$ cat src/rtl/pipeline_scoreboard_if.sv
// Decode-side request and scoreboard control bundle for pipeline_scoreboard.
// The master drives the D-stage view; the slave returns hazard controls.
interface pipeline_scoreboard_if #(
  parameter int REGNUM       = 16,
  parameter int ADDRESSWIDTH = 4,
  parameter int SELW         = 3,
  parameter int CNTW         = 16
);
  logic                    freeze;
  logic                    branchTakenE;
  logic                    issueValidD;
  logic [ADDRESSWIDTH-1:0] reg1AddressD;
  logic [ADDRESSWIDTH-1:0] reg2AddressD;
  logic                    reg1UsedD;
  logic                    reg2UsedD;
  logic [ADDRESSWIDTH-1:0] regDestinationAddressD;
  logic                    writeEnableD;
  logic [SELW-1:0]         readyStageD;
  logic [SELW-1:0]         data1ForwardSelectorE;
  logic [SELW-1:0]         data2ForwardSelectorE;
  logic                    stallF;
  logic                    stallD;
  logic                    flushD;
  logic                    flushE;
  logic [REGNUM-1:0]       busyMask;
  logic [CNTW-1:0]         stallCount;
  logic [CNTW-1:0]         flushCount;

  modport master (
    output freeze, branchTakenE, issueValidD,
    output reg1AddressD, reg2AddressD,
    output reg1UsedD, reg2UsedD,
    output regDestinationAddressD, writeEnableD,
    output readyStageD,
    input  data1ForwardSelectorE, data2ForwardSelectorE,
    input  stallF, stallD, flushD, flushE,
    input  busyMask, stallCount, flushCount
  );

  modport slave (
    input  freeze, branchTakenE, issueValidD,
    input  reg1AddressD, reg2AddressD,
    input  reg1UsedD, reg2UsedD,
    input  regDestinationAddressD, writeEnableD,
    input  readyStageD,
    output data1ForwardSelectorE, data2ForwardSelectorE,
    output stallF, stallD, flushD, flushE,
    output busyMask, stallCount, flushCount
  );
endinterface

$ cat src/rtl/pipeline_scoreboard.sv
// Tracks in-flight writers from E to WB and derives load-use stalls,
// forwarding selectors, flushes, a busy mask and event counters.
module pipeline_scoreboard #(
  parameter int REGNUM       = 16,
  parameter int ADDRESSWIDTH = 4,
  parameter int STAGES       = 3,
  parameter int SELW         = 3,
  parameter int CNTW         = 16
) (
  input logic                 clock,
  input logic                 reset,
  pipeline_scoreboard_if.slave sb
);
  localparam int RW = SELW + 1;

  logic [STAGES:1]         r_valid;
  logic [STAGES:1]         r_wr;
  logic [ADDRESSWIDTH-1:0] r_dst [1:STAGES];
  logic [RW-1:0]           r_rdy [1:STAGES];
  logic [ADDRESSWIDTH-1:0] r_src [2];
  logic [1:0]              r_used;
  logic [CNTW-1:0]         r_stallCnt;
  logic [CNTW-1:0]         r_flushCnt;

  logic [ADDRESSWIDTH-1:0] w_srcD [2];
  logic [1:0]              w_useD;
  logic [1:0]              w_hit;
  logic [1:0]              w_haz;
  logic [1:0]              w_fwdHit;
  logic [SELW-1:0]         w_sel [2];
  logic                    w_stall;
  logic                    w_stallD;
  logic                    w_flushD;
  logic                    w_flushE;
  logic                    w_issue;
  logic [RW-1:0]           w_rdyIn;
  logic [RW-1:0]           w_rdyClamp;
  logic [REGNUM-1:0]       w_busy;

  assign w_srcD[0] = sb.reg1AddressD;
  assign w_srcD[1] = sb.reg2AddressD;
  assign w_useD    = {sb.reg2UsedD, sb.reg1UsedD};

  // Ascending k visits the youngest writer first; older ones are ignored.
  always_comb begin
    w_hit = '0;
    w_haz = '0;
    for (int s = 0; s < 2; s++) begin
      for (int k = 1; k <= STAGES; k++) begin
        if (!w_hit[s] && r_valid[k] && r_wr[k]
            && r_dst[k] == w_srcD[s]) begin
          w_hit[s] = 1'b1;
          w_haz[s] = (k + 1) < int'(r_rdy[k]);
        end
      end
    end
  end

  always_comb begin
    w_fwdHit = '0;
    for (int s = 0; s < 2; s++) begin
      w_sel[s] = '0;
      for (int k = 2; k <= STAGES; k++) begin
        if (r_used[s] && !w_fwdHit[s] && r_valid[k] && r_wr[k]
            && r_dst[k] == r_src[s] && k >= int'(r_rdy[k])) begin
          w_fwdHit[s] = 1'b1;
          w_sel[s]    = SELW'(k - 1);
        end
      end
    end
  end

  assign w_stall  = sb.issueValidD & |(w_useD & w_haz);
  assign w_stallD = w_stall | sb.freeze;
  assign w_flushE = (w_stall | sb.branchTakenE) & ~sb.freeze;
  assign w_flushD = sb.branchTakenE & ~sb.freeze;
  assign w_issue  = sb.issueValidD & ~w_stall & ~sb.branchTakenE;

  assign w_rdyIn = {1'b0, sb.readyStageD};

  always_comb begin
    w_rdyClamp = w_rdyIn;
    if (w_rdyIn < RW'(2))
      w_rdyClamp = RW'(2);
    else if (w_rdyIn > RW'(STAGES))
      w_rdyClamp = RW'(STAGES);
  end

  always_comb begin
    w_busy = '0;
    for (int k = 1; k <= STAGES; k++)
      if (r_valid[k] && r_wr[k])
        w_busy[r_dst[k]] = 1'b1;
  end

  always_ff @(posedge clock or posedge reset) begin
    if (reset) begin
      r_valid <= '0;
      r_wr    <= '0;
      r_used  <= '0;
      r_src[0] <= '0;
      r_src[1] <= '0;
      for (int k = 1; k <= STAGES; k++) begin
        r_dst[k] <= '0;
        r_rdy[k] <= '0;
      end
    end else if (!sb.freeze) begin
      for (int k = STAGES; k >= 2; k--) begin
        r_valid[k] <= r_valid[k-1];
        r_wr[k]    <= r_wr[k-1];
        r_dst[k]   <= r_dst[k-1];
        r_rdy[k]   <= r_rdy[k-1];
      end
      r_valid[1] <= w_issue;
      r_wr[1]    <= w_issue & sb.writeEnableD;
      r_dst[1]   <= sb.regDestinationAddressD;
      r_rdy[1]   <= w_rdyClamp;
      r_src[0]   <= w_srcD[0];
      r_src[1]   <= w_srcD[1];
      r_used     <= w_useD & {2{w_issue}};
    end
  end

  always_ff @(posedge clock or posedge reset) begin
    if (reset) begin
      r_stallCnt <= '0;
      r_flushCnt <= '0;
    end else begin
      if (w_stallD && r_stallCnt != '1)
        r_stallCnt <= r_stallCnt + CNTW'(1);
      if (w_flushD && r_flushCnt != '1)
        r_flushCnt <= r_flushCnt + CNTW'(1);
    end
  end

  assign sb.data1ForwardSelectorE = w_sel[0];
  assign sb.data2ForwardSelectorE = w_sel[1];
  assign sb.stallF     = w_stallD;
  assign sb.stallD     = w_stallD;
  assign sb.flushD     = w_flushD;
  assign sb.flushE     = w_flushE;
  assign sb.busyMask   = w_busy;
  assign sb.stallCount = r_stallCnt;
  assign sb.flushCount = r_flushCnt;
endmodule

$ cat src/flat_wrapper.sv
// flat-port wrapper written by rule: the top's interface ports become plain ports
module pipeline_scoreboard_flat 
#(
  parameter int REGNUM       = 16,
  parameter int ADDRESSWIDTH = 4,
  parameter int STAGES       = 3,
  parameter int SELW         = 3,
  parameter int CNTW         = 16
)
  (clock, reset, sb_freeze, sb_branchTakenE, sb_issueValidD, sb_reg1AddressD, sb_reg2AddressD, sb_reg1UsedD, sb_reg2UsedD, sb_regDestinationAddressD, sb_writeEnableD, sb_readyStageD, sb_data1ForwardSelectorE, sb_data2ForwardSelectorE, sb_stallF, sb_stallD, sb_flushD, sb_flushE, sb_busyMask, sb_stallCount, sb_flushCount);
  pipeline_scoreboard_if #(.REGNUM(REGNUM), .ADDRESSWIDTH(ADDRESSWIDTH), .SELW(SELW), .CNTW(CNTW)) sb_i ();
  input logic clock;
  input logic reset;
  input wire logic [$bits(sb_i.freeze)-1:0] sb_freeze;
  input wire logic [$bits(sb_i.branchTakenE)-1:0] sb_branchTakenE;
  input wire logic [$bits(sb_i.issueValidD)-1:0] sb_issueValidD;
  input wire logic [$bits(sb_i.reg1AddressD)-1:0] sb_reg1AddressD;
  input wire logic [$bits(sb_i.reg2AddressD)-1:0] sb_reg2AddressD;
  input wire logic [$bits(sb_i.reg1UsedD)-1:0] sb_reg1UsedD;
  input wire logic [$bits(sb_i.reg2UsedD)-1:0] sb_reg2UsedD;
  input wire logic [$bits(sb_i.regDestinationAddressD)-1:0] sb_regDestinationAddressD;
  input wire logic [$bits(sb_i.writeEnableD)-1:0] sb_writeEnableD;
  input wire logic [$bits(sb_i.readyStageD)-1:0] sb_readyStageD;
  output wire logic [$bits(sb_i.data1ForwardSelectorE)-1:0] sb_data1ForwardSelectorE;
  output wire logic [$bits(sb_i.data2ForwardSelectorE)-1:0] sb_data2ForwardSelectorE;
  output wire logic [$bits(sb_i.stallF)-1:0] sb_stallF;
  output wire logic [$bits(sb_i.stallD)-1:0] sb_stallD;
  output wire logic [$bits(sb_i.flushD)-1:0] sb_flushD;
  output wire logic [$bits(sb_i.flushE)-1:0] sb_flushE;
  output wire logic [$bits(sb_i.busyMask)-1:0] sb_busyMask;
  output wire logic [$bits(sb_i.stallCount)-1:0] sb_stallCount;
  output wire logic [$bits(sb_i.flushCount)-1:0] sb_flushCount;
  assign sb_i.freeze = sb_freeze;
  assign sb_i.branchTakenE = sb_branchTakenE;
  assign sb_i.issueValidD = sb_issueValidD;
  assign sb_i.reg1AddressD = sb_reg1AddressD;
  assign sb_i.reg2AddressD = sb_reg2AddressD;
  assign sb_i.reg1UsedD = sb_reg1UsedD;
  assign sb_i.reg2UsedD = sb_reg2UsedD;
  assign sb_i.regDestinationAddressD = sb_regDestinationAddressD;
  assign sb_i.writeEnableD = sb_writeEnableD;
  assign sb_i.readyStageD = sb_readyStageD;
  assign sb_data1ForwardSelectorE = sb_i.data1ForwardSelectorE;
  assign sb_data2ForwardSelectorE = sb_i.data2ForwardSelectorE;
  assign sb_stallF = sb_i.stallF;
  assign sb_stallD = sb_i.stallD;
  assign sb_flushD = sb_i.flushD;
  assign sb_flushE = sb_i.flushE;
  assign sb_busyMask = sb_i.busyMask;
  assign sb_stallCount = sb_i.stallCount;
  assign sb_flushCount = sb_i.flushCount;
  pipeline_scoreboard #(.REGNUM(REGNUM), .ADDRESSWIDTH(ADDRESSWIDTH), .STAGES(STAGES), .SELW(SELW), .CNTW(CNTW)) u_core (.clock(clock), .reset(reset), .sb(sb_i));
endmodule
$ cat config.mk
export PLATFORM = asap7
export DESIGN_NAME = pipeline_scoreboard_flat
export DESIGN_NICKNAME = d
export VERILOG_FILES = /design/src/rtl/pipeline_scoreboard_if.sv /design/src/rtl/pipeline_scoreboard.sv /design/src/flat_wrapper.sv
export SDC_FILE = /design/constraint.sdc
export NUM_CORES = 1
export LEC_CHECK = 0
export ABC_AREA = 1
export BUFFER_PORTS_ARGS = -buffer_cell BUFx3_ASAP7_75t_R
export CORE_MARGIN = 1
export CORE_UTILIZATION = 58
export CORNER = TC
export CTS_CLUSTER_DIAMETER = 25
export DETAILED_ROUTE_END_ITERATION = 16
export PLACE_DENSITY = 0.83
export SYNTH_ARGS = -nofsm -noshare
export SYNTH_HDL_FRONTEND = slang
export SYNTH_SLANG_ARGS = --single-unit
$ cat constraint.sdc
# times in ps, capacitances in fF
create_clock -name clock -period 410 [get_ports clock]
set_input_delay 0 -clock clock [delete_from_list [all_inputs] [get_ports clock]]
set_output_delay 0 -clock clock [all_outputs]
set_load 10 [all_outputs]
After elaboration in Yosys (flattened, before gate mapping):

Index checks and enable logic that the tools add are counted.

* logic and storage cells: 129
* bits of input ports: 23
* latch bits: 0
* register bits after elaboration: 72
* bits in writable memories: 0
* ROM bits: 0
* memories kept: 0

* shifts and indexed selects: 0
* magnitude comparators: 13
* reductions and logical operators: 47
* multiply operators: 0
* bitwise logic cells: 15
* divide/modulo/power cells: 0
* $add $sub $neg: 2
* equality and inequality tests: 12
* mux-type cells: 27

Operator list (count)
* 2-to-1 mux 16 bit: 3
* equality test 4 bit: 10
* logical AND 1 bit: 40
* adder 16 x 1 -> 16 bit, second input constant: 2
* inequality test 16 bit, second input constant: 2
* bitwise OR 16 bit: 2
* 2-to-1 mux 1 bit: 17
* < comparator 4 x 5 -> 1 bit, second input constant: 3
* demux 1 bit (select 4 bit): 3
* greater-or-equal comparator 4 x 1 -> 1 bit, second input constant: 3
* greater-or-equal comparator 2 x 4 -> 1 bit, first input constant: 2
* < comparator 2 x 4 -> 1 bit, first input constant: 2
* AND 1 bit: 6
* zero test 1 bit: 6
* AND 2 bit: 2
* < comparator 3 x 4 -> 1 bit, first input constant: 1
* 2-to-1 mux 2 bit: 2
* 2-to-1 mux 4 bit: 1
* greater-than comparator 3 x 2 -> 1 bit, second input constant: 1
* < comparator 3 x 2 -> 1 bit, second input constant: 1
* 2-to-1 mux 3 bit: 1
* NOT 1 bit: 3
* bitwise OR 1 bit: 2
* OR reduction 2 bit: 1

Depth between registers and ports, before layout:

Gate-level depths: netlist of the first run.

* depth in word-level cells: 20
* mapped depth: 12

Worst setup path after synthesis of the first run:

Ideal clock, no wire load.

* path kind: reg2reg
* start: register u_core.r_flushCnt[4] (netlist: u_core.sb.flushCount[4])
* end: register u_core.r_flushCnt[8] (netlist: u_core.sb.flushCount[8])
* cell stages (with the launch flop): 11
* clock period less this slack: 354.4 ps
* arrival: 345.6 ps
* setup time: 8.8 ps
* setup slack: 55.6 ps
* path through: DFFASRHQNx1 INVx2 NAND3x1 NOR3x1 NAND3x1 NOR3x1 NAND3x1 NOR3x1 BUFx3 OAI21x1 NAND2x2

* cells in the longest elaborated chain, start to end: 2
* elaborated cells between the ends (all ways): 3
* classes of those cells: 1 x add/sub; 1 x eq/ne; 1 x reduce/logical

RTL lines
* start: declaration: line pipeline_scoreboard.sv:23 `logic [CNTW-1:0] r_flushCnt;`
* start signal: assignment: line pipeline_scoreboard.sv:132 `r_flushCnt <= r_flushCnt + CNTW'(1);`
* branches (longest 2 deep; another with adder 16 x 1 -> 16 bit)

Several ways; the timed one is not identified.
A chain may end at the register's enable or synchronous reset.

Final worst setup path of the first run:

* start: register u_core.r_stallCnt[0] (netlist: u_core.sb.stallCount[0])
* end: register u_core.r_stallCnt[4] (netlist: u_core.sb.stallCount[4])

* cells in the longest elaborated chain, start to end: 2
* elaborated cells between the ends (all ways): 3
* classes of those cells: 1 x add/sub; 1 x eq/ne; 1 x reduce/logical

RTL lines
* start: declaration: line pipeline_scoreboard.sv:22 `logic [CNTW-1:0] r_stallCnt;`
* start signal: assignment: line pipeline_scoreboard.sv:130 `r_stallCnt <= r_stallCnt + CNTW'(1);`
* branches (longest 2 deep; another with adder 16 x 1 -> 16 bit)

Several ways; the timed one is not identified.

==> impl_results.md, run 1 <==
- Status: finished, final reports clean
- Mean area per synthesized cell: approximately 0.14 um2
- Layout Skew: about 7.3 ps
- Final setup vio count: 0
- CTS Buffer Depth: 2
- Fin util: between 70% and 80%
- Cell row count: 38
- Pwr/cell area: 6945 nW/um2
- Final period util: about nine tenths
- Vias in the first global route: 4,661
- Final WL: ~1.3 mm
- Skew-Pair Late Insertion Delay: about 65 ps
- GPL Wtd Cong: 0.5494
- CP Class: reg2reg
- Post-synth top area share: between 30% and 40%
- Cell taking the most area after synthesis: DFFASRHQNx1
- Max cap viols: 0
- Synth area leaders: DFFASRHQNx1 (37%), XOR2x2 (10%), AND3x1 (8.5%)
- TritonCTS clock tree: done
- Hpwl dp: approximately 940 um
- M2 wire length: roughly 450 um
- Share of layout cells above drive strength 1: ~39%
- CP Launch Type: flop
- Most frequent cell after synthesis: DFFASRHQNx1
- Diode count: 0
- Tmin final: approximately 370 ps
- RSZ-0062 raised after global routing: no
- Crit path DAT: 413 ps
- CTS sink cnt: 64
- Tot GR Track Use: 10.07%
- Initial DRC Count: 101
- H-tree depth: 3
- Number of remaining DRC errors: 0
- Routed wl M4: 121 um
- Crit path max fanout: 19
- Final setup margin: a little under 40 ps
- Clock transition at path regs: around 34 ps
- Slew HR: approximately 43%
- Total CTS buffers: 9
- Input/output buffers: 78
- Hold crit path type: in2async
- Register area: roughly 24 um2
- I/O Pins: a little over 80
- Antenna viol nets, final: 0
- Via count: ~4,900
- Max VDD drop: between 2 and 3 mV
- FFs w/ async S/R, synth: 100.0%
- Register area share after synthesis: between 30% and 40%
- Setup TNS: 0 ps
- Setup WS pre-CTS: 44.99 ps
- Root Buffer: BUFx2
- Area delta synth->final: 26.08%
- DRT Pass-1 Iters: 3
- Lkg Pwr: 65.69 nW
- Synth cell types: 35
- Total die area: around 160 um2
- Core area: around 110 um2
- Largest net degree at the start of global routing: between 40 and 50
- Post-cts resize count: 0
- Hold Fails Final Rpt: 0
- Initial core utilization: 60.12%
- Nets: just over 700
- Final-layout fill cell count: about 530
- FF+latch count, synth: between 60 and 70
- Required @ worst endpoint: roughly 450 ps
- Cells after Synth: approximately 480
- Gr ovfl total: 0
- Top FF cell, synth: DFFASRHQNx1
- Fmax: approximately 2700 MHz
- Vert. Die Dim: ~13 um
- Top post-synthesis cells by count: DFFASRHQNx1 (64), AND3x1 (63), INVx1 (52)
- Worst Setup End Kind: flop
- Die Wd: 12.58 um
- First-pass GRT wire length: between 2 and 2.5 mm
- Multi-input logic area: ~35 um2
- Worst Tran Pin Value: around 180 ps
- WL M3: between 600 and 700 um
- Slew Limit Fails: 0
- YS warnings: 1
- WL per Instance: approximately 1.7 um
- Syn Std Cell Area: roughly 65 um2
- Vias/cell: around 6.4
## area by class of cell
cell class              instances  share of cell area (%)
clock buffers                  12                   1.353
clock inverters                 4                  0.3917
inverters                      59                   3.294
multi-input cells             322                   43.33
flip-flops and latches         64                   29.62
well taps                      76                   2.706
tie cells                      66                   3.525
repair buffers                160                   15.77
## power breakdown
group	total [W]	leakage, nW	switching [W]	internal [W]
Sequential	0.000197	10.3	0.0000337	0.000163
Clock	0.000117	1.59	0.0000702	0.0000469
Combinational	0.000255	53.8	0.000153	0.000102
## state kept, by name, indices dropped and copies added (netlist names)
| register | count |
|---|---|
| u_core.r_used | 2 |
| u_core.r_dst | 12 |
| u_core.r_wr | 3 |
| u_core.r_valid | 3 |
| u_core.sb.stallCount | 16 |
| u_core.r_src | 8 |
| u_core.r_rdy | 4 |
| u_core.sb.flushCount | 16 |
## metal layers
metal | part of all wire (%) | GRT usage, % | vias up
M7 | 0 | 0 | -
M6 | 0 | 0 | 0
M5 | 3.5 | 3.308 | 0
M4 | 9.3 | 2.441 | 54
M3 | 52 | 21.57 | 318
M2 | 35 | 21.73 | 2655
M1 | - | - | 1883
## per-stage QoR
step / total power (W) / hold WS, ps / cell area [um2] / std cells
2_1_floorplan: 0.0003994 / 2.715 / 67.75 / 539
3_3_place_gp: 0.0004388 / 22.14 / 75.07 / 673
3_5_place_dp: 0.0004416 / 21.97 / 75.07 / 673
4_1_cts: 0.0005676 / 0.2742 / 81.53 / 758
5_1_grt: 0.0005860 / 0.7873 / 81.90 / 763
6_report: 0.0005688 / 6.300 / 81.90 / 763
## cells by family (layout without fill, tap and decap cells)
| kind of cell | after synthesis | count (layout) | synth area share, % |
|---|---|---|---|
| xor gates and xnor gates | 43 | 43 | 10.62 |
| DFF | 64 | 64 | 37.35 |
| AOI/OAI and AO/OA | 76 | 76 | 12.66 |
| and+or+nand+nor | 203 | 203 | 31.36 |
| buffers and inverters | 87 | 235 | 7.879 |
| other | 2 | 66 | 0.1347 |
## what timing repair did
item,CTS,global route
endpoints found under the hold margin,72,5
setup buffers,0,0
hold buffers,69,5
setup endpoints to repair,0,0
## worst max-delay path: stages, from the launching register on
cell	delay [ps]
DFFASRHQNx1	81
NOR2x1	22
AND2x2	27
NAND2x1	16
NOR2x2	17
NAND2x2	14
NOR2x2	19
NAND2x2	16
OR4x1	38
NAND2x1	18
BUFx3	44
NAND2x1	19
OAI21x1	10
## layout by cell type, fill, tap and decap left out, types with 13 or more instances in the layout
| cell type | instances |
|---|---|
| OR3x1 | 17 |
| AND3x1 | 63 |
| INVx1 | 51 |
| BUFx2 | 84 |
| OAI21x1 | 28 |
| NAND2x2 | 13 |
| XOR2x2 | 41 |
| NOR2x1 | 34 |
| AO21x1 | 27 |
| NAND2x1 | 42 |
| BUFx3 | 86 |
| TIEHIx1 | 64 |
| DFFASRHQNx1 | 64 |
## worst paths after layout
path,startpoint,end,slack [ps],cells past startpoint
min in group clock,sb_readyStageD[0],u_core.r_rdy[8],7,5
max reg2reg,u_core.sb.stallCount[0],u_core.sb.stallCount[4],40,12
min reg2reg,u_core.r_rdy[9],u_core.r_rdy[9],53,1
max in group asynchronous,reset,u_core.r_rdy[5],287,5
min,reset,u_core.sb.stallCount[3],6,4
max,u_core.sb.stallCount[0],u_core.sb.stallCount[4],40,12
No activity file was read; power rests on OpenSTA's default activity.
==> inputs of run 2 (changes only) <==
ABC_AREA = default   (was 1)
CORE_UTILIZATION = 56   (was 58)
GPL_TIMING_DRIVEN = 0   (was default)
PLACE_DENSITY = 0.81   (was 0.83)
REMOVE_ABC_BUFFERS = 1   (was default)
==> impl_results.md, run 2 <==
- Slew HR: 50.55% (was 43.22%)
- FF+latch count, synth: 64 (unchanged)
- Post-layout power: 0.0006732 W (was 0.0005688 W)
- CP Class: reg2reg (unchanged)
- Final-layout fill cell count: 508 (was 525)
- Initial core utilization: 57.45% (was 60.12%)
- Total CTS buffers: 9 (unchanged)
- Die Wd: 11.93 um (was 12.58 um)
- Crit path max fanout: 11 (was 19)
- Hold endpoint: u_core.r_rdy[8]
- Mean area per synthesized cell: 0.1437 um2 (was 0.1367 um2)
- Diode count: 0 (unchanged)
- Skew-Pair Late Insertion Delay: 64 ps (was 65 ps)
- Layout Skew: 6.498 ps (was 7.341 ps)
- Top post-synthesis cells by count: DFFASRHQNx1 (64), INVx1 (56), NAND2x1 (23), XNOR2x2 (23), OA21x2 (22) (was DFFASRHQNx1 (64), AND3x1 (63), INVx1 (52))
- Lkg Pwr: 55.06 nW (was 65.69 nW)
- Worst Reg2Reg Path Length in Cells: 6 (was 12)
- Via count: 4,346 (was 4,910)
- Max cap viols: 0 (unchanged)
- Hold crit path type: in2reg (was in2async)
- Final std cells w/o fill: 663 (was 763)
- CP Launch Type: flop (unchanged)
- YS warnings: 1 (unchanged)
- Routed wl M4: 128 um (was 121 um)
- GPL Wtd Cong: 0.5453 (was 0.5494)
- H-tree depth: 3 (unchanged)
- Top FF cell, synth: DFFASRHQNx1 (unchanged)
- Register area share after synthesis: 43.96% (was 37.35%)
- Hold Fails Final Rpt: 0 (unchanged)
- CTS Buffer Depth: 2 (unchanged)
- Synth cell types: 36 (was 35)
- Post-cts resize count: 0 (unchanged)
- Uppermost layer routed: M5 (unchanged)
- Core area: 96.05 um2 (was 108.0 um2)
- Origin of the worst min-delay path: sb_readyStageD[0]
- Commonest non-fill, non-tap cell in the layout: BUFx3 (unchanged)
- Largest stage delay on the critical path: 79 ps (was 81 ps)
- Hpwl dp: 840.9 um (was 936.2 um)
- CP max stage cell: DFFASRHQNx1 (unchanged)
- Worst-path cell chain: OR4x1 > OR5x1 > OAI21x1 > OR3x2 > OR2x2 > XNOR2x1 (was NOR2x1 > AND2x2 > NAND2x1 > NOR2x2 > NAND2x2 > NOR2x2 > NAND2x2 > OR4x1 > NAND2x1 > BUFx3 > NAND2x1 > OAI21x1)
- Share of layout cells above drive strength 1: 43.82% (was 38.57%)
- M2 wire length: 374 um (was 453 um)
- Pwr/cell area: 9307 nW/um2 (was 6945 nW/um2)
- Initial DRC Count: 179 (was 101)
- DRT Pass-1 Iters: 2 (was 3)
- Final period util: 89.93% (was 90.31%)
- Crit path DAT: 412 ps (was 413 ps)
- Antenna viol nets, final: 0 (unchanged)
- Total die area: 142.2 um2 (was 158.3 um2)
- Hold Slack: 2.835 ps (was 6.300 ps)
- Synth area leaders: DFFASRHQNx1 (44%), XNOR2x2 (6.7%), INVx1 (4.4%) (was DFFASRHQNx1 (37%), XOR2x2 (10%), AND3x1 (8.5%))
- Area delta synth->final: 31.07% (was 26.08%)
- Cell taking the most area after synthesis: DFFASRHQNx1 (unchanged)
- Input/output buffers: 78 (unchanged)
- Cell row count: 36 (was 38)
- Register-to-register setup slack: 41 ps (was 40 ps)
- Cells after Synth: 384 (was 475)
- Most frequent cell after synthesis: DFFASRHQNx1 (unchanged)
- Vert. Die Dim: 11.93 um (was 12.58 um)
- CTS sink cnt: 64 (unchanged)
- TritonCTS clock tree: done (unchanged)
- Most frequent cells in the layout: BUFx3 (80), BUFx2 (75), DFFASRHQNx1 (64), TIEHIx1 (64), INVx1 (55) (was BUFx3 (86), BUFx2 (84), DFFASRHQNx1 (64), TIEHIx1 (64), AND3x1 (63))
- Tmin final: 368.7 ps (was 370.3 ps)
- Worst R2R Start: u_core.sb.flushCount[0] (was u_core.sb.stallCount[0])
- Gr ovfl total: 0 (unchanged)
- Fmax: 2712 MHz (was 2701 MHz)
- Hold Crit Depth: 5
- Status: finished, final reports clean (unchanged)
- Dpl cells: 579 (was 673)
- Reg-to-reg critical path endpoint: u_core.sb.flushCount[3] (was u_core.sb.stallCount[4])
- RSZ-0062 raised after global routing: no (unchanged)
- Number of remaining DRC errors: 0 (unchanged)
- WL M3: 605 um (was 679 um)
- First-pass GRT wire length: 1.891 mm (was 2.151 mm)
- Required @ worst endpoint: 453 ps (was 452 ps)
- Final WL: 1.165 mm (was 1.300 mm)
- Max VDD drop: 3.267 mV (was 2.584 mV)
- Root Buffer: BUFx2 (unchanged)
- Worst Setup End Kind: flop (unchanged)
- Largest delay share family, worst path: simple AND/OR/NAND/NOR gates (unchanged)
- Clock transition at path regs: 35 ps (was 34 ps)
- Nets: 609 (was 705)
- I/O Pins: 81 (unchanged)
- Slew Limit Fails: 0 (unchanged)
- Fin util: 75.30% (was 75.80%)
- FFs w/ async S/R, synth: 100.0% (unchanged)
- Vias in the first global route: 4,192 (was 4,661)
- Largest net degree at the start of global routing: 55 (was 42)
- Tot GR Track Use: 10.43% (was 10.07%)
- WL per Instance: 1.757 um (was 1.704 um)
- Worst path bufs/invs: 0 (was 1)
- Setup TNS: 0 ps (unchanged)
- Final setup vio count: 0 (unchanged)
- Syn Std Cell Area: 55.19 um2 (was 64.95 um2)
- Vias/cell: 6.555 (was 6.435)
- Worst Tran Pin Value: 158.2 ps (was 181.7 ps)
- Post-synth top area share: 43.96% (was 37.35%)
run 2: changes by cell type in the layout (fill, tap and decap cells not counted), moves of 6 or more:
| cell | before | now |
|---|---|---|
| OA21x2 | 4 | 22 |
| AND2x2 | 7 | 18 |
| XNOR2x2 | 2 | 23 |
| NAND2x2 | 13 | 0 |
| BUFx3 | 86 | 80 |
| NAND2x1 | 42 | 23 |
| BUFx2 | 84 | 75 |
| OAI21x1 | 28 | 8 |
| NOR2x1 | 34 | 10 |
| XOR2x2 | 41 | 13 |
| AO21x1 | 27 | 20 |
| AO32x1 | 0 | 8 |
| OR4x1 | 3 | 16 |
| AND3x1 | 63 | 14 |
run 2: how the worst max path moves through the flow:
stage / slack (ps) / cells past startpoint / end / from
3_5_place_dp: 35 / 6 / u_core.sb.stallCount[12] / u_core.r_dst[10]
6_report: 41 / 6 / u_core.sb.flushCount[3] / u_core.sb.flushCount[0]
2_1_floorplan: 64 / 5 / sb_stallD / u_core.r_dst[10]
4_1_cts: 6 / 6 / sb_stallD / u_core.r_dst[11]
3_3_place_gp: 38 / 6 / u_core.sb.stallCount[9] / u_core.r_dst[10]
5_1_grt: 35 / 6 / u_core.sb.flushCount[3] / u_core.sb.flushCount[0]
run 2: cells by family (layout without fill, tap and decap cells):
kind of cell,after synthesis,after routing,synth area share (%)
and+or+nand+nor,118,118,20.03
AOI/OAI and AO/OA,80,80,16.04
buffers and inverters,79,222,7.768
DFF,64,64,43.96
xor gates and xnor gates,41,41,12.05
other,2,66,0.1585
run 2: where the power goes:
part,total [W],switching [W],internal [W]
Sequential,0.000245,0.0000419,0.000203
Clock,0.000116,0.0000687,0.0000468
Combinational,0.000312,0.000190,0.000123
run 2: area by class of cell:
class | instances | area [um2] | area share, %
inverter | 58 | 2.581 | 3.568
sequential | 64 | 24.26 | 33.54
multi-input combinational | 239 | 26.55 | 36.71
tap | 72 | 2.100 | 2.903
clock inverter | 4 | 0.3208 | 0.4435
clock buffer | 12 | 1.108 | 1.532
timing repair buffer | 148 | 12.52 | 17.32
tie | 66 | 2.887 | 3.991
run 2: repair_timing:
| item | in CTS | in global routing |
|---|---|---|
| setup buffers | 2 | 1 |
| setup endpoints to repair | 2 | 2 |
| hold buffers | 62 | 3 |
| endpoints found under the hold margin | 84 | 3 |
run 2: metrics by stage:
step	worst slack (ps)	cell area (um2)
after floorplan	64.02	56.26
after global placement	38.07	65.19
after detailed placement	34.55	65.84
after CTS	5.759	71.97
after global routing	34.62	72.33
final	41.29	72.33
run 2: per-layer routing:
| metal | vias up | GRT usage [%] |
|---|---|---|
| M6 | 0 | 0 |
| M5 | 0 | 3.953 |
| M3 | 327 | 21.92 |
| M4 | 61 | 3.239 |
| M1 | 1626 | - |
| M2 | 2332 | 21.99 |
| M7 | - | 0 |
run 2: worst register-to-register path: cells and delay by family, from the launching register on:
family	cells	stage delay (ps)
AND/OR/NAND/NOR	4	189
flip-flops	1	79
XOR/XNOR	1	21
AO/OA/AOI/OAI	1	59
==> inputs of run 3 (changes only) <==
CORE_ASPECT_RATIO = 0.5   (was default)
CORE_MARGIN = default   (was 1)
CORE_UTILIZATION = 61   (was 56)
PLACE_DENSITY = 0.87   (was 0.81)
clock period = 430 ps   (was 410 ps; I/O delays follow)
==> impl_results.md, run 3 (same netlist as run 2, synthesis figures left out) <==
- Status: finished, final reports clean (unchanged)
- Total CTS buffers: 9 (unchanged)
- Crit path DAT: 410 ps (was 412 ps)
- Input/output buffers: 78 (unchanged)
- Final std cells w/o fill: 627 (was 663)
- GPL Wtd Cong: 0.5864 (was 0.5453)
- M2 wire length: 368 um (was 374 um)
- Final-layout fill cell count: 393 (was 508)
- Setup TNS: 0 ps (unchanged)
- TritonCTS clock tree: done (unchanged)
- Total die area: 134.8 um2 (was 142.2 um2)
- Final period util: 95.44%
- Routed wl M4: 154 um (was 128 um)
- Worst Tran Pin Value: 162.4 ps (was 158.2 ps)
- Worst Reg2Reg Path Length in Cells: 6 (unchanged)
- H-tree depth: 3 (unchanged)
- Vert. Die Dim: 8.726 um (was 11.93 um)
- Fin util: 81.72% (was 75.30%)
- Most frequent cells in the layout: BUFx3 (78), DFFASRHQNx1 (64), TIEHIx1 (64) (was BUFx3 (80), BUFx2 (75), DFFASRHQNx1 (64), TIEHIx1 (64), INVx1 (55))
- Hold crit path type: in2async (was in2reg)
- Worst Setup End Kind: output pin (was flop)
- DRT Pass-1 Iters: 4 (was 2)
- CTS sink cnt: 64 (unchanged)
- I/O Pins: 81 (unchanged)
- Via count: 4,325 (was 4,346)
- Largest net degree at the start of global routing: 55 (unchanged)
- Fmax: 2437 MHz
- # Post-CTS Setup Buffers: 0 (was 2)
- RSZ-0062 raised after global routing: no (unchanged)
- Final setup margin: 19.60 ps (was 41.29 ps)
- Slew HR: 49.26% (was 50.55%)
- Max VDD drop: 2.585 mV (was 3.267 mV)
- Initial core utilization: 63.59% (was 57.45%)
- Area delta synth->final: 28.51% (was 31.07%)
- Core area: 86.78 um2 (was 96.05 um2)
- Gr ovfl total: 0 (unchanged)
- CTS Buffer Depth: 2 (unchanged)
- Tot GR Track Use: 10.49% (was 10.43%)
- Final WL: 1.141 mm (was 1.165 mm)
- Number of remaining DRC errors: 0 (unchanged)
- Commonest non-fill, non-tap cell in the layout: BUFx3 (unchanged)
- Cell row count: 24 (was 36)
- First-pass GRT wire length: 1.830 mm (was 1.891 mm)
- Vias/cell: 6.898 (was 6.555)
- Die Wd: 15.45 um (was 11.93 um)
- Nets: 597 (was 609)
- Required @ worst endpoint: 430 ps (was 453 ps)
- Post-layout power: 0.0006550 W (was 0.0006732 W)
- WL M3: 563 um (was 605 um)
- Slew Limit Fails: 0 (unchanged)
- Initial DRC Count: 196 (was 179)
- CP Class: reg2out (was reg2reg)
- WL per Instance: 1.820 um (was 1.757 um)
- Diode count: 0 (unchanged)
- Dpl cells: 555 (was 579)
- Clock transition at path regs: 22 ps (was 35 ps)
- Share of layout cells above drive strength 1: 42.66% (was 43.82%)
- Max cap viols: 0 (unchanged)
- Lkg Pwr: 54.49 nW (was 55.06 nW)
- Hpwl dp: 800.3 um (was 840.9 um)
- Pwr/cell area: 9236 nW/um2 (was 9307 nW/um2)
- Skew-Pair Late Insertion Delay: 63 ps (was 64 ps)
- Tmin final: around 400 ps
- Crit path max fanout: 17 (was 11)
- CP Launch Type: flop (unchanged)
- Setup WS pre-CTS: 54.95 ps (was 34.55 ps)
- Layout Skew: 4.295 ps (was 6.498 ps)
- Final setup vio count: 0 (unchanged)
- Vias in the first global route: 3,920 (was 4,192)
- Hold Fails Final Rpt: 0 (unchanged)
- Antenna viol nets, final: 0 (unchanged)
- Root Buffer: BUFx4 (was BUFx2)
==> run 3: cell types whose count changed in the layout (fill, tap and decap cells not counted), sizes merged <==
cell  change
BUF      -12
==> run 3: worst paths after layout <==
check                                                  start                      end  slack [ps]
min in group clock              sb_regDestinationAddressD[3]         u_core.r_dst[11]           4
worst max-delay path                        u_core.r_dst[10]                sb_stallF          20
max in group asynchronous                              reset         u_core.r_dst[11]         375
worst min register to register                u_core.r_wr[2]           u_core.r_wr[3]          58
worst max register to register              u_core.r_dst[10]  u_core.sb.stallCount[9]          44
worst min-delay path                                   reset  u_core.sb.stallCount[3]           3
==> run 3: layout make-up <==
class                           count  area, um2  area share (%)
Multi-Input combinational cell    239      26.55           37.44
Sequential cell                    64      24.26           34.21
Timing Repair Buffer              136      11.55           16.28
Tie cell                           66      2.887           4.071
Inverter                           58      2.581           3.639
Tap cell                           48      1.400           1.974
Clock buffer                       12      1.371           1.933
Clock inverter                      4     0.3208          0.4523
==> run 3: worst max-delay path, stage by stage (launching register included) <==
cell and delay, ps:
DFFASRHQNx1 105, XOR2x2 49, AND5x1 31, AO21x1 28, AOI21x1 62, INVx1 29, BUFx3 38
==> run 3: per-stage QoR <==
stage	hold slack, ps	instance area, um2
floorplan	-4.106	56.26
global placement	22.60	64.49
detailed placement	23.08	65.14
CTS	2.592	70.92
global route	1.596	70.92
finish	3.388	70.92
==> run 3: report_power, final <==
| group | internal, W | switching [W] |
|---|---|---|
| Sequential | 0.000195 | 0.0000401 |
| Combinational | 0.000115 | 0.000179 |
| Clock | 0.0000612 | 0.0000653 |
==> run 3: per-layer routing <==
layer / global-route usage, % / share of wire (%)
M5: 4.138 / 4.8
M3: 20.94 / 49
M7: 0 / 0
M6: 0 / 0
M4: 3.590 / 13
M2: 22.69 / 32
==> run 3: repair_timing <==
action | CTS | global route
hold buffers | 56 | 0
hold endpoints to repair | 83 | 0
gates resized for setup | 0 | 0
